--- src/rtl/sobel_frame_ctrl.sv ---
// ---------------------------------------------------------------------------
// sobel_frame_ctrl
//
// Frame-level sequencer for the Sobel front end (line buffers, 3x3 window
// shift register, border masking). Accepts a raster pixel stream over a
// valid/ready handshake and drives the shift / line-buffer write enables.
// After the last pixel of a frame it injects COLS+1 zero flush pixels so the
// bottom row of windows completes. It reports, per window, a valid strobe,
// the centre row/column and the border flags of the centre pixel.
//
// Optional build macro: SOBEL_CTRL_AUTOSTART_EN
//   defined   : DONE returns straight to LOAD, frames stream back-to-back
//   undefined : DONE returns to IDLE, each frame needs a start_i pulse
//
// Ports:
//   clk, rst        clock, synchronous active-high reset
//   start_i         begin a frame (sampled only in IDLE)
//   pix_i/pix_valid_i/pix_ready_o  incoming raster pixel handshake
//   stall_i         downstream backpressure, freezes all shifting
//   pix_o           pixel into line buffer 0 / window (0 during flush)
//   shift_en_o      advance line buffers and window registers
//   lb_wr_en_o      line-buffer write enable (same as shift_en_o)
//   win_valid_o     window centred at (row_o, col_o) is complete
//   row_o, col_o    centre coordinates of the current window
//   border_o        {top, bottom, left, right} flags of the centre pixel
//   busy_o          controller is not idle
//   frame_done_o    one-cycle pulse after the final window
// ---------------------------------------------------------------------------
module sobel_frame_ctrl #(
  parameter int ROWS = 5,
  parameter int COLS = 6,
  parameter int CW   = 10
) (
  input  logic          clk,
  input  logic          rst,
  input  logic          start_i,
  input  logic [7:0]    pix_i,
  input  logic          pix_valid_i,
  output logic          pix_ready_o,
  input  logic          stall_i,
  output logic [7:0]    pix_o,
  output logic          shift_en_o,
  output logic          lb_wr_en_o,
  output logic          win_valid_o,
  output logic [CW-1:0] row_o,
  output logic [CW-1:0] col_o,
  output logic [3:0]    border_o,
  output logic          busy_o,
  output logic          frame_done_o
);

  localparam int NPIX   = ROWS * COLS;
  localparam int SC_END = NPIX + COLS + 1;
  localparam int SCW    = $clog2(SC_END + 1);

  localparam logic [SCW-1:0] SC_LAST_PIX   = SCW'(NPIX - 1);
  localparam logic [SCW-1:0] SC_LAST_FLUSH = SCW'(SC_END - 1);
  localparam logic [SCW-1:0] SC_WIN_FIRST  = SCW'(COLS);
  localparam logic [SCW-1:0] SC_WIN_END    = SCW'(NPIX + COLS);
  localparam logic [CW-1:0]  ROW_LAST      = CW'(ROWS - 1);
  localparam logic [CW-1:0]  COL_LAST      = CW'(COLS - 1);

  typedef enum logic [1:0] {IDLE, LOAD, FLUSH, DONE} state_t;

  state_t         state, state_nxt;
  logic [SCW-1:0] sc;
  logic           accept;
  logic           flush_shift;
  logic           shift_en;
  logic           win_hit_p0;
  logic [CW-1:0]  nxt_row, nxt_col;
  logic           win_vld_p1;
  logic [CW-1:0]  row_p1, col_p1;
  logic [3:0]     border_p1;

  function automatic logic [3:0] border_flags(input logic [CW-1:0] r,
                                              input logic [CW-1:0] c);
    return {r == '0, r == ROW_LAST, c == '0, c == COL_LAST};
  endfunction

  always_comb begin
    state_nxt   = state;
    pix_ready_o = (state == LOAD) && !stall_i;
    accept      = pix_valid_i && pix_ready_o;
    flush_shift = (state == FLUSH) && !stall_i;
    shift_en    = accept || flush_shift;
    case (state)
      IDLE:  if (start_i) state_nxt = LOAD;
      LOAD:  if (accept && sc == SC_LAST_PIX) state_nxt = FLUSH;
      FLUSH: if (flush_shift && sc == SC_LAST_FLUSH) state_nxt = DONE;
      DONE: begin
`ifdef SOBEL_CTRL_AUTOSTART_EN
        state_nxt = LOAD;
`else
        state_nxt = IDLE;
`endif
      end
      default: state_nxt = IDLE;
    endcase
  end

  always_ff @(posedge clk) begin
    if (rst) state <= IDLE;
    else     state <= state_nxt;
  end

  // sc counts shifts within the frame; cleared whenever a new frame can begin.
  always_ff @(posedge clk) begin
    if (rst)                                sc <= '0;
    else if (state == IDLE || state == DONE) sc <= '0;
    else if (shift_en)                      sc <= sc + SCW'(1);
  end

  // Stage p0: the shift that brings sc into COLS+1..NPIX+COLS completes the
  // window for raster index sc-COLS. The final flush shift only drains the
  // window pipeline and produces no window of its own.
  assign win_hit_p0 = shift_en && (sc >= SC_WIN_FIRST) && (sc < SC_WIN_END);

  // Stage p1: registered window strobe with its centre coordinates.
  always_ff @(posedge clk) begin
    if (rst) begin
      win_vld_p1 <= 1'b0;
      row_p1     <= '0;
      col_p1     <= '0;
      border_p1  <= '0;
      nxt_row    <= '0;
      nxt_col    <= '0;
    end else begin
      win_vld_p1 <= win_hit_p0;
      if (state == IDLE || state == DONE) begin
        nxt_row <= '0;
        nxt_col <= '0;
      end else if (win_hit_p0) begin
        row_p1    <= nxt_row;
        col_p1    <= nxt_col;
        border_p1 <= border_flags(nxt_row, nxt_col);
        if (nxt_col == COL_LAST) begin
          nxt_col <= '0;
          nxt_row <= (nxt_row == ROW_LAST) ? '0 : nxt_row + CW'(1);
        end else begin
          nxt_col <= nxt_col + CW'(1);
        end
      end
    end
  end

  assign pix_o        = accept ? pix_i : 8'h00;
  assign shift_en_o   = shift_en;
  assign lb_wr_en_o   = shift_en;
  assign win_valid_o  = win_vld_p1;
  assign row_o        = row_p1;
  assign col_o        = col_p1;
  assign border_o     = border_p1;
  assign busy_o       = (state != IDLE);
  assign frame_done_o = (state == DONE);

endmodule

--- config.mk ---
export PLATFORM = ihp-sg13g2
export DESIGN_NAME = sobel_frame_ctrl
export DESIGN_NICKNAME = d
export VERILOG_FILES = /design/src/rtl/sobel_frame_ctrl.sv
export SDC_FILE = /design/constraint.sdc
export NUM_CORES = 1
export LEC_CHECK = 0
export BUFFER_PORTS_ARGS = -buffer_cell sg13g2_buf_2
export CORE_ASPECT_RATIO = 1.5
export CORE_UTILIZATION = 35
export CTS_CLUSTER_DIAMETER = 80
export DETAILED_ROUTE_END_ITERATION = 10
export PLACE_DENSITY_LB_ADDON = 0.1
export REMOVE_ABC_BUFFERS = 1
export SLEW_MARGIN = 25
export SYNTH_ARGS = -nofsm -noshare
export SYNTH_HDL_FRONTEND = slang
export SYNTH_SLANG_ARGS = --single-unit
--- constraint.sdc ---
create_clock -name clk -period 1.8 [get_ports clk]
set_clock_uncertainty 0.2 [all_clocks]
set_input_delay 0.36 -clock clk [delete_from_list [all_inputs] [get_ports clk]]
set_output_delay 0.36 -clock clk [all_outputs]
set_load 0.01 [all_outputs]
Yosys cells after proc, flatten, opt, wreduce, memory -nomap -nowiden

Cells that the tools add are included.

Equality and inequality tests: 10
$add $sub $neg: 3
Bitwise gates (word level): 1
Magnitude comparators: 2
Reduce and logical (&&, ||, !) cells: 18
Multiplexer cells: 7

Operator list:

| operator                                                                | count |
|---|---|
| 10-bit by 1-bit adder with 10-bit output, second input constant         | 2 |
| 10-bit by 3-bit equality test with 1-bit output, second input constant  | 2 |
| 10-bit zero test                                                        | 2 |
| 10-bit 2-to-1 mux                                                       | 2 |
| 8-bit 2-to-1 mux                                                        | 1 |
| 2-bit one-hot mux with 4 select lines                                   | 1 |
| 1-bit logical AND                                                       | 7 |
| 6-bit by 1-bit adder with 6-bit output, second input constant           | 1 |
| 6-bit by 5-bit equality test with 1-bit output, second input constant   | 1 |
| 6-bit equality test, second input constant                              | 1 |
| 6-bit by 3-bit >= comparator with 1-bit output, second input constant   | 1 |
| 6-bit < comparator, second input constant                               | 1 |
| 2-bit 2-to-1 mux                                                        | 3 |
| 2-bit equality test, second input constant                              | 2 |
| 2-bit by 1-bit inequality test with 1-bit output, second input constant | 2 |
| 2-bit AND reduction                                                     | 2 |
| 3-bit AND reduction                                                     | 1 |
| 2-bit by 1-bit equality test with 1-bit output, second input constant   | 1 |
| 2-bit zero test                                                         | 1 |
| 1-bit logical OR                                                        | 2 |
| 2-bit inequality test, second input constant                            | 1 |
| 2-bit nonzero test                                                      | 1 |
| 2-bit OR reduction                                                      | 1 |
| 1-bit zero test                                                         | 1 |
| 1-bit NOT                                                               | 1 |

Word-level logic and storage cells: 49
Input bits: 13
Flip-flop bits (word level): 53
Output and inout bits: 38

Longest topological paths before layout

Gate-level depths: netlist (run 1).

Word-level depth: 7
Gate-level depth with buffers: 8

Worst setup path after synthesis (run 1)

OpenSTA, ideal clock, no wires.

Path type: input to register
From: in pix_valid_i
To: reg nxt_row[0]
Data arrival time: 1.157 ns
Path slack: 0.317 ns
Stages: 7
Path buffers: 2
Path through: nand3b_1 -> a21o_1 -> a21o_1 -> buf_2 -> buf_4 -> or4_2 -> a21oi_1

Word-level cells in the longest chain between the ends: 5

RTL lines:

| element                         | RTL line | RTL |
|---|---|---|
| start: declaration              | 38       | `input logic pix_valid_i,` |
| 1-bit logical AND               | 84       | `accept = pix_valid_i && pix_ready_o;` |
| 1-bit logical OR                | 86       | `shift_en = accept \|\| flush_shift;` |
| 1-bit logical AND (2 in series) | 117      | `assign win_hit_p0 = shift_en && (sc >= SC_WIN_FIRST) && (sc < SC_WIN_END);` |
| 2-bit AND reduction (no line)   | --       |  |
| end signal: assignment          | 139      | `nxt_row <= (nxt_row == ROW_LAST) ? '0 : nxt_row + CW'(1);` |
| end: declaration                | 71       | `logic [CW-1:0] nxt_row, nxt_col;` |

Every way passes these cells.
A chain may end at the register's enable or synchronous reset.

Worst setup path after layout (run 1)

From: reg state[1]
To: out pix_o[3]

Word-level cells in the longest chain between the ends: 4

RTL lines:

| element                                        | RTL line | RTL |
|---|---|---|
| start: declaration                             | 65       | `state_t state, state_nxt;` |
| start signal: assignment                       | 104      | `else state <= state_nxt;` |
| 2-bit by 1-bit equality test with 1-bit output | 83       | `pix_ready_o = (state == LOAD) && !stall_i;` |
| 1-bit logical AND                              | 83       |  |
| 1-bit logical AND                              | 84       |  |
| 8-bit 2-to-1 mux                               | 147      | `assign pix_o = accept ? pix_i : 8'h00;` |
| end: declaration                               | 41       | `output logic [7:0] pix_o,` |

Every way passes these cells.

==> summary.txt, run 1 <==
Outcome
  – Outcome: finished, final reports clean

Timing
  – Hold Fails Final Rpt: 0
  – Max Clk Rate: 609 MHz
  – Final period util: 91.3%
  – Final setup margin: 157 ps
  – Final Setup Violations: 0
  – Unrepaired setup endpoints after global routing: no
  – Slew headroom: 91.3%
  – Setup_tns: 0 ps
  – Final hold slack: 94.2 ps
  – Post-layout minimum cycle time: 1640 ps
  – Max-fanout violation count: 0
  – Tightest Pin Transition: 219 ps
  – Slew Viols, Final: 0

Setup path
  – Critical Path, Cell by Cell: nand2b_1, nor3_2, buf_1, and2_1, buf_2
  – Crit Reg-Reg Startpoint: state[1]$_SDFFE_PP0P_
  – Critical Path RT: 1240 ps
  – Critical path class: flip-flop to primary output
  – Worst r2r path cells: 7
  – Worst Path Arrival: 1080 ps
  – Critical Path Source: state[1]$_SDFFE_PP0P_
  – CP endpoint kind: primary output
  – CP Max Fanout: 8
  – Buf+Inv Stages, Crit Path: 2
  – Type of origin of the critical path: flip-flop
  – Slowest stage cell, crit path: dfrbpq_1
  – Crit-path max cell delay: 230 ps
  – R2r setup slk: 290 ps
  – Capturing point of the worst reg2reg path: nxt_col[9]$_SDFFE_PP0P_
  – Top cell family by delay on the critical path: simple AND/OR/NAND/NOR gates

Clock network
  – CTS Buf Count: 9
  – CTS tree: done
  – Worst-Skew Late Latency: 180 ps
  – Clock Sinks: 53
  – Deepest clock path buffer count: 2
  – Clk pin slew, worst setup/hold paths: 30 ps
  – Clock root cell: buf_8
  – H-tree depth: 3
  – Cts repair resizes: 0
  – Post-CTS Hold Buffers: 0
  – # Post-CTS Setup Buffers: 0

Power
  – Net Sw Frac: 14.1%
  – Peak VDD IR: 3360 uV
  – Comb power frac: 2.7%
  – P_int: 1.99 mW
  – Clock Power Share: 28.3%
  – Switch Pwr: 0.326 mW
  – Leak: 504 nW
  – Power Density: 378 nW/um^2
  – Reg power frac: 69.0%

Min path
  – HP Start: row_o[9]$_SDFFE_PP0P_
  – Worst min-delay path class: flip-flop to flip-flop
  – Hold EP: row_o[9]$_SDFFE_PP0P_
  – Worst hold path cell count: 2

Place
  – Pre-CTS WS: 146 ps
  – Final HPWL DP: 7240 microns
  – Gpl congestion: 0.460
  – Port bufs: 50

Detailed routing
  – TritonRoute pass-1 iters: 4
  – DR WL/cell: 21.1 microns
  – Detailed-route via count: 2236
  – DRT iter0 DRCs: 64
  – DRC: 0
  – Final Routed Wirelength: 9060 microns
  – Final antenna-violating net count: 0
  – Via/cell ratio: 5.20

Synthesis
  – Synth warnings: 1
  – Primary FF master, synth: dfrbpq_1
  – Yosys reg bits: 53
  – Share of the synthesized area in the top cell type: 51.8%
  – Register area share after synthesis: 51.8%
  – Yosys top cell by area: dfrbpq_1
  – Yosys cell types: 32
  – Mapped Cells: 307
  – Syn Area/Cell: 16.3 sq um
  – Area contributors post-synth: dfrbpq_1, nand2_1, a21oi_1
  – Synth Cell Area: 5010 sq um

Floorplanning
  – Die Ht: 182 microns
  – Well tap count: 0
  – Io pins: 51
  – DIE WIDTH: 133 microns
  – Initial core utilization: 35.8%
  – CORE AREA: 14000 sq um
  – Die footprint: 24100 sq um
  – Row cnt: 38

Run
  – Maxcap violations: 0

Finish
  – Area grow syn2layout: 22.2%
  – Share of cells above drive strength 1: 17.7%
  – N_diodes: 0
  – NumNets Final: 442

Global routing
  – GRT Overall Usage: 5.50%
  – Pin count of the biggest net entering global routing: 9
  – Antenna violations before repair: 0
  – Vias in the first global route: 2343
  – Total grt overflow: 0
  – First-pass GRT wire length: 14900 microns
-- cell type report --
type	count	area, sq um
Clock buffer	9	212
Clock inverter	3	16.3
Fill cell	910	7870
Inverter	11	59.9
Multi-Input combinational cell	225	2200
Sequential cell	53	2600
Tie cell	53	385
Timing Repair Buffer	76	655
-- synthesized netlist by cell type, types with 4 or more instances --
cell type	count
nand2_1	55
dfrbpq_1	53
a21oi_1	34
nor2_1	28
and2_1	22
mux2_1	12
inv_1	11
buf_1	10
nand3_1	9
nand4_1	9
nand3b_1	6
nor3_1	6
a21o_1	5
buf_2	5
o21ai_1	5
nor3_2	4
nor4_1	4
xnor2_1	4
-- state kept, by name (all words and copies together) (netlist names) --
| signal | flops |
|---|---|
| row_o | 10 |
| win_valid_o | 1 |
| border_o | 4 |
| col_o | 10 |
| state | 2 |
| sc | 6 |
| nxt_row | 10 |
| nxt_col | 10 |
-- per-stage QoR --
step | instances | util (%) | cell area [sq um] | power [mW]
2_1_floorplan | 342 | - | 5240 | 1.64
3_3_place_gp | 418 | 42.1 | 5900 | 1.68
3_5_place_dp | 418 | 42.1 | 5900 | 1.68
4_1_cts | 430 | 43.8 | 6130 | 2.34
5_1_grt | 430 | 43.8 | 6130 | 2.39
6_report | 430 | 43.8 | 6130 | 2.32
-- logic make-up after synthesis --
group | after synthesis | synth area share (%)
and+or+nand+nor | 160 | 28.6
xor gates and xnor gates | 7 | 2.03
DFF | 53 | 51.8
AOI/OAI and AO/OA | 46 | 8.91
muxes | 12 | 4.34
other | 1 | 0.145
buffers and inverters | 28 | 4.13
-- power by group through the flow --
stage | clock, mW | combinational, mW | sequential, mW
6_report | 0.655 | 0.0629 | 1.60
4_1_cts | 0.681 | 0.0631 | 1.60
3_3_place_gp | 0 | 0.0624 | 1.61
3_5_place_dp | 0 | 0.0629 | 1.61
5_1_grt | 0.721 | 0.0734 | 1.60
2_1_floorplan | 0 | 0.0309 | 1.61
-- cell usage in the layout, fill, tap and decap left out, drive strengths merged --
master  instances
and3            2
nand2b          3
tiehi          53
and4            2
nor3           10
a21oi          35
o21ai           5
a221oi          1
buf            85
nand3b          6
nand2          55
or4             2
nand3           9
xnor2           4
nor2           28
a21o            5
nor4            6
mux2           12
or2             4
and2           22
xor2            3
inv            14
nand4           9
nor2b           2
dfrbpq         53
-- worst max path at each step --
stage                                    to  depth (start not counted)
floorplan           nxt_col[7]$_SDFFE_PP0P_                          5
CTS                                pix_o[3]                          5
detailed placement  nxt_col[9]$_SDFFE_PP0P_                          8
global route                       pix_o[3]                          5
global placement    nxt_row[9]$_SDFFE_PP0P_                          8
finish                             pix_o[3]                          5
-- tightest hold or removal path, stage by stage, from the launching register on --
cell and delay [ps]:
dfrbpq_1 180, nand2_1 30, a21oi_1 50
-- layer usage --
| metal | track usage [%] | vias to the layer above | wire [microns] |
|---|---|---|---|
| Metal3 | 8.07 | 14 | 3750 |
| Metal2 | 14.7 | 943 | 5260 |
| Metal1 | - | 1279 | - |
| Metal5 | 0 | - | 0 |
| Metal4 | 0 | 0 | 48 |
Power figures use the tool's default switching activity.
==> inputs of run 2 (changes only) <==
==> constraint.sdc (replaced) <==
create_clock -name clk -period 1.8 [get_ports clk]
set_clock_uncertainty 0.2 [all_clocks]
set_input_delay 0.09 -clock clk [delete_from_list [all_inputs] [get_ports clk]]
set_output_delay 0.09 -clock clk [all_outputs]
set_load 0.01 [all_outputs]
==> run 2 against run 1 <==
Combinational power up 7.9%; non-clock buffer count up 3; power up 0.53%; final cell count up 0.70%; critical path depth up 1; worst hold slack worse by 56 ps.
==> summary.txt, run 2 (synthesis gave the netlist of run 1 again) <==
Finish
  – Fin util: 44.1% (was 43.8%)
  – Share of cells above drive strength 1: 16.6% (was 17.7%)
  – N_diodes: 0 (unchanged)
  – Area grow syn2layout: 23.2% (was 22.2%)
  – Final instance area: 6170 sq um (was 6130 sq um)
  – Final std cells w/o fill: 433 (was 430)
  – Commonest non-fill, non-tap cell in the layout: nand2_1 (was buf_2)
  – Most frequent cells in the layout: nand2_1, dfrbpq_1, tiehi, buf_2, a21oi_1 (was buf_2, nand2_1, dfrbpq_1, tiehi, a21oi_1)
  – NumNets Final: 445 (was 442)

Setup path
  – Critical path class: flip-flop to flip-flop (was flip-flop to primary output)
  – Critical Path RT: 1660 ps (was 1240 ps)
  – Capturing point of the worst reg2reg path: nxt_col[3]$_SDFFE_PP0P_ (was nxt_col[9]$_SDFFE_PP0P_)
  – Worst Path Arrival: 1480 ps (was 1080 ps)
  – R2r setup slk: 180 ps (was 290 ps)
  – Worst r2r path cells: 6 (was 7)
  – Type of origin of the critical path: flip-flop (unchanged)
  – Crit Reg-Reg Startpoint: state[1]$_SDFFE_PP0P_ (unchanged)
  – CP endpoint kind: flip-flop (was primary output)
  – CP Max Fanout: 8 (unchanged)

Run
  – Maxcap violations: 0 (unchanged)

Detailed routing
  – DRT iter0 DRCs: 126 (was 64)
  – DR WL/cell: 21.5 microns (was 21.1 microns)
  – Final Routed Wirelength: 9330 microns (was 9060 microns)
  – Metal3 WL: 3870 microns (was 3750 microns)
  – Max Used Layer: Metal4 (unchanged)
  – TritonRoute pass-1 iters: 4 (unchanged)
  – DRC: 0 (unchanged)
  – Metal2 WL: 5400 microns (was 5260 microns)
  – Detailed-route via count: 2327 (was 2236)
  – Routed wl Metal4: 52 microns (was 48 microns)
  – Final antenna-violating net count: 0 (unchanged)
  – Via/cell ratio: 5.37 (was 5.20)

Clock network
  – # Post-CTS Setup Buffers: 0 (unchanged)
  – Cts repair resizes: 0 (unchanged)
  – CTS Buf Count: 9 (unchanged)
  – H-tree depth: 3 (unchanged)
  – Clock Sinks: 53 (unchanged)
  – Worst-Skew Late Latency: 170 ps (was 180 ps)
  – Clk pin slew, worst setup/hold paths: 30 ps (about the same)
  – Clock root cell: buf_8 (unchanged)
  – Deepest clock path buffer count: 2 (unchanged)
  – CTS tree: done (unchanged)

Place
  – Placed cell count: 419 (was 418)
  – Final HPWL DP: 7370 microns (was 7240 microns)
  – Port bufs: 50 (unchanged)
  – Dpl cell area: 5910 sq um (was 5900 sq um)
  – Pre-CTS WS: 209 ps (was 146 ps)
  – Gpl congestion: 0.464 (was 0.460)

Timing
  – Slew headroom: 86.9% (was 91.3%)
  – Final period util: 90.2% (was 91.3%)
  – Setup_tns: 0 ps (unchanged)
  – Final setup margin: 176 ps (was 157 ps)
  – Tightest Pin Transition: 328 ps (was 219 ps)
  – Final hold slack: 38.2 ps (was 94.2 ps)
  – Slew Viols, Final: 0 (unchanged)
  – Post-layout minimum cycle time: 1620 ps (was 1640 ps)
  – Unrepaired setup endpoints after global routing: no (unchanged)
  – Final Setup Violations: 0 (unchanged)
  – Max Clk Rate: 616 MHz (was 609 MHz)
  – Hold Fails Final Rpt: 0 (unchanged)
  – Max-fanout violation count: 0 (unchanged)

Global routing
  – First-pass GRT wire length: 15000 microns (was 14900 microns)
  – Pin count of the biggest net entering global routing: 9 (unchanged)
  – Total grt overflow: 0 (unchanged)
  – Vias in the first global route: 2383 (was 2343)
  – GRT Overall Usage: 5.56% (was 5.50%)
  – Antenna violations before repair: 0 (unchanged)

Outcome
  – Outcome: finished, final reports clean (unchanged)

Power
  – Tot Pwr: 2.33 mW (was 2.32 mW)
  – Leak: 508 nW (was 504 nW)
  – Peak VDD IR: 3200 uV (was 3360 uV)
  – Power Density: 377 nW/um^2 (was 378 nW/um^2)

Floorplanning
  – CORE AREA: 14000 sq um (unchanged)
  – Row cnt: 38 (unchanged)
  – DIE WIDTH: 133 microns (unchanged)
  – Well tap count: 0 (unchanged)
  – Die Ht: 182 microns (unchanged)
  – Die footprint: 24100 sq um (unchanged)
  – Initial core utilization: 35.8% (unchanged)
  – Io pins: 51 (unchanged)

Min path
  – Hold EP: state[1]$_SDFFE_PP0P_ (was row_o[9]$_SDFFE_PP0P_)
  – Worst min-delay path class: primary input to flip-flop (was flip-flop to flip-flop)
  – HP Start: stall_i (was row_o[9]$_SDFFE_PP0P_)
  – Worst hold path cell count: 4 (was 2)
[run 2: changes by cell type in the layout (fill, tap and decap cells not counted), sizes merged]
cell / before / now
dlygate4sd3: 0 / 2
buf: 85 / 86
[run 2: what timing repair did]
item | CTS | global route
endpoints found under the hold margin | 1 | 0
endpoints found under the setup margin | 0 | 0
hold buffers | 2 | 0
[run 2: cell type report]
type	instances	area, sq um
clock inverter	3	16.3
fill	884	7820
inverter	11	59.9
multi-input combinational	225	2200
timing repair buffer	79	702
clock buffer	9	212
sequential	53	2600
tie	53	385
[run 2: worst max-delay path by stage]
stage                               start                 endpoint  depth (start not counted)
CTS                 state[1]$_SDFFE_PP0P_  nxt_col[3]$_SDFFE_PP0P_                          6
global placement    state[1]$_SDFFE_PP0P_  nxt_row[7]$_SDFFE_PP0P_                          7
floorplan           state[1]$_SDFFE_PP0P_  nxt_col[7]$_SDFFE_PP0P_                          5
finish              state[1]$_SDFFE_PP0P_  nxt_col[3]$_SDFFE_PP0P_                          6
detailed placement  state[1]$_SDFFE_PP0P_  nxt_col[3]$_SDFFE_PP0P_                          6
global route        state[0]$_SDFFE_PP0P_    row_o[1]$_SDFFE_PP0P_                          7
[run 2: where the power goes]
part / switching, mW / internal (mW)
logic: 0.0438 / 0.0241
clock network: 0.289 / 0.373
registers: 0.00189 / 1.60
total: 0.335 / 1.99
[run 2: metal layers]
metal	global-route usage, %	vias to the layer above
Metal4	0	0
Metal1	-	1283
Metal5	0	-
Metal3	8.14	12
Metal2	14.9	1032
[run 2: critical path: stages (launching register included)]
cell and delay (ps):
dfrbpq_1 240, nand2b_1 120, a21o_1 170, a21o_1 220
buf_1 180, nor3_1 170, mux2_1 200
==> inputs of run 3 (changes only) <==
--- a/config.mk
+++ b/config.mk
@@ -6,10 +6,12 @@
 export NUM_CORES = 1
 export LEC_CHECK = 0
 export BUFFER_PORTS_ARGS = -buffer_cell sg13g2_buf_2
+export CAP_MARGIN = 10
 export CORE_ASPECT_RATIO = 1.5
-export CORE_UTILIZATION = 35
+export CORE_UTILIZATION = 45
 export CTS_CLUSTER_DIAMETER = 80
 export DETAILED_ROUTE_END_ITERATION = 10
+export GPL_TIMING_DRIVEN = 0
 export PLACE_DENSITY_LB_ADDON = 0.1
 export REMOVE_ABC_BUFFERS = 1
 export SLEW_MARGIN = 25
==> run 3 against run 2 <==
Register-to-register slack got worse by 30 ps; sequential power hardly changed; first-iteration DRC count shrank 17%; cell area decreased by 1.2%; worst setup slack worse by 34 ps; final cell count is 0.23% lower; sequential share of layout area increased by 0.53 points; global-route usage rose by 1.1 points; maximum frequency decreased by 2.0%; die area decreased by 17%; sequential cell count stayed put; via count shrank 0.26%; critical endpoint is now nxt_row[2]$_SDFFE_PP0P_; largest power group unchanged; highest routed layer unchanged.
==> summary.txt, run 3 (synthesis gave the netlist of run 1 again) <==
Finish
  – Share of cells above drive strength 1: 17.1% (was 16.6%)
  – Most frequent cells in the layout: nand2_1, tiehi, buf_2, dfrbpq_1, a21oi_1 (was nand2_1, dfrbpq_1, tiehi, buf_2, a21oi_1)
  – N_diodes: 0 (unchanged)
  – Final std cells w/o fill: 432 (was 433)
  – NumNets Final: 444 (was 445)
  – Fin util: 57.2% (was 44.1%)
  – Area grow syn2layout: 21.7% (was 23.2%)
  – Commonest non-fill, non-tap cell in the layout: nand2_1 (unchanged)
  – Final instance area: 6100 sq um (was 6170 sq um)

Global routing
  – Total grt overflow: 0 (unchanged)
  – GRT Overall Usage: 6.69% (was 5.56%)
  – Vias in the first global route: 2361 (was 2383)
  – First-pass GRT wire length: 14900 microns (was 15000 microns)
  – Pin count of the biggest net entering global routing: 9 (unchanged)
  – Antenna violations before repair: 0 (unchanged)

Timing
  – Setup_tns: 0 ps (unchanged)
  – Max-fanout violation count: 0 (unchanged)
  – Slew Viols, Final: 0 (unchanged)
  – Final setup margin: 142 ps (was 176 ps)
  – Hold Fails Final Rpt: 0 (unchanged)
  – Unrepaired setup endpoints after global routing: no (unchanged)
  – Final hold slack: 97.4 ps (was 38.2 ps)
  – Tightest Pin Transition: 316 ps (was 328 ps)
  – Final Setup Violations: 0 (unchanged)
  – Final period util: 92.1% (was 90.2%)
  – Post-layout minimum cycle time: 1660 ps (was 1620 ps)
  – Max Clk Rate: 603 MHz (was 616 MHz)
  – Slew headroom: 87.4% (was 86.9%)

Floorplanning
  – DIE WIDTH: 121 microns (was 133 microns)
  – CORE AREA: 10700 sq um (was 14000 sq um)
  – Initial core utilization: 47.0% (was 35.8%)
  – Die Ht: 164 microns (was 182 microns)
  – Die footprint: 19900 sq um (was 24100 sq um)
  – Io pins: 51 (unchanged)
  – Row cnt: 33 (was 38)
  – Well tap count: 0 (unchanged)

Setup path
  – Critical path class: flip-flop to flip-flop (unchanged)
  – CP Max Fanout: 7 (was 8)
  – Crit-path max cell delay: 340 ps (was 240 ps)
  – Slowest stage cell, crit path: nand3_1 (was dfrbpq_1)
  – Type of origin of the critical path: flip-flop (unchanged)
  – CP endpoint kind: flip-flop (unchanged)
  – Critical Path RT: 1680 ps (was 1660 ps)
  – Critical Path, Cell by Cell: nor4_2, nand3_1, inv_1, nand4_1, a221oi_1 (was nand2b_1, a21o_1, a21o_1, buf_1, nor3_1, mux2_1)
  – Worst Path Arrival: 1540 ps (was 1480 ps)

Clock network
  – # Post-CTS Setup Buffers: 0 (unchanged)
  – Clock root cell: buf_4 (was buf_8)
  – CTS tree: done (unchanged)
  – Clk pin slew, worst setup/hold paths: 50 ps (was 30 ps)
  – CTS Buf Count: 9 (unchanged)
  – Worst-Skew Late Latency: 230 ps (was 170 ps)
  – H-tree depth: 3 (unchanged)
  – Clock Sinks: 53 (unchanged)
  – Deepest clock path buffer count: 2 (unchanged)

Detailed routing
  – DRT iter0 DRCs: 105 (was 126)
  – DRC: 0 (unchanged)
  – DR WL/cell: 21.3 microns (was 21.5 microns)
  – Via/cell ratio: 5.37 (about the same)
  – Final Routed Wirelength: 9180 microns (was 9330 microns)
  – Final antenna-violating net count: 0 (unchanged)
  – Detailed-route via count: 2321 (was 2327)
  – TritonRoute pass-1 iters: 4 (unchanged)

Power
  – Leak: 303 nW (was 508 nW)
  – Peak VDD IR: 3570 uV (was 3200 uV)
  – Tot Pwr: 2.10 mW (was 2.33 mW)
  – Power Density: 344 nW/um^2 (was 377 nW/um^2)

Place
  – Pre-CTS WS: 5.97 ps (was 209 ps)
  – Dpl cell area: 5870 sq um (was 5910 sq um)
  – Final HPWL DP: 7070 microns (was 7370 microns)
  – Placed cell count: 416 (was 419)
  – Gpl congestion: 0.464 (unchanged)
  – Port bufs: 50 (unchanged)

Run
  – Maxcap violations: 0 (unchanged)

Outcome
  – Outcome: finished, final reports clean (unchanged)

Min path
  – Worst min-delay path class: flip-flop to flip-flop (was primary input to flip-flop)
## run 3: cell types whose count changed in the layout (fill, tap and decap cells not counted)
cell           before  now
buf_8              10    0
buf_4               0    9
buf_1              24   21
dlygate4sd3_1       2    4
buf_2              52   53
dfrbpq_1           53   52
dfrbpq_2            0    1
nor4_1              4    3
nor4_2              2    3
## run 3: path summary, 6_finish.rpt
check | from | endpoint | slack [ps] | cells past startpoint
min reg2reg | nxt_col[0]$_SDFFE_PP0P_ | col_o[0]$_SDFFE_PP0P_ | 100 | 2
min | nxt_col[0]$_SDFFE_PP0P_ | col_o[0]$_SDFFE_PP0P_ | 100 | 2
max reg2reg | nxt_col[3]$_SDFFE_PP0P_ | nxt_row[2]$_SDFFE_PP0P_ | 140 | 5
max | nxt_col[3]$_SDFFE_PP0P_ | nxt_row[2]$_SDFFE_PP0P_ | 140 | 5
## run 3: metal layers
| layer | wire length (microns) | GRT usage, % |
|---|---|---|
| Metal5 | 0 | 0 |
| Metal4 | 222 | 0 |
| Metal3 | 3680 | 9.32 |
| Metal2 | 5280 | 18.4 |
## run 3: where the power goes
group          switching [mW]  internal, mW
clock                   0.250         0.190
combinational          0.0442        0.0260
sequential            0.00196          1.59
total                   0.296          1.80
## run 3: repair_timing
action,4_1_cts,5_1_grt
endpoints found under the hold margin,4,0
setup endpoints to repair,0,5
gates resized for setup,0,5
hold buffers,4,0
## run 3: area by class of cell
cell class,count,area [sq um]
Fill cell,614,4560
Multi-Input combinational cell,225,2210
Clock buffer,9,131
Inverter,11,59.9
Timing Repair Buffer,78,699
Sequential cell,53,2600
Tie cell,53,385
Clock inverter,3,16.3
## run 3: worst max-delay path: cells and delay by family, from the launching register on
family / cells / cell delay (ps)
simple gates: 3 / 730
flops: 1 / 240
compound gates: 1 / 180
buf+inv: 1 / 170
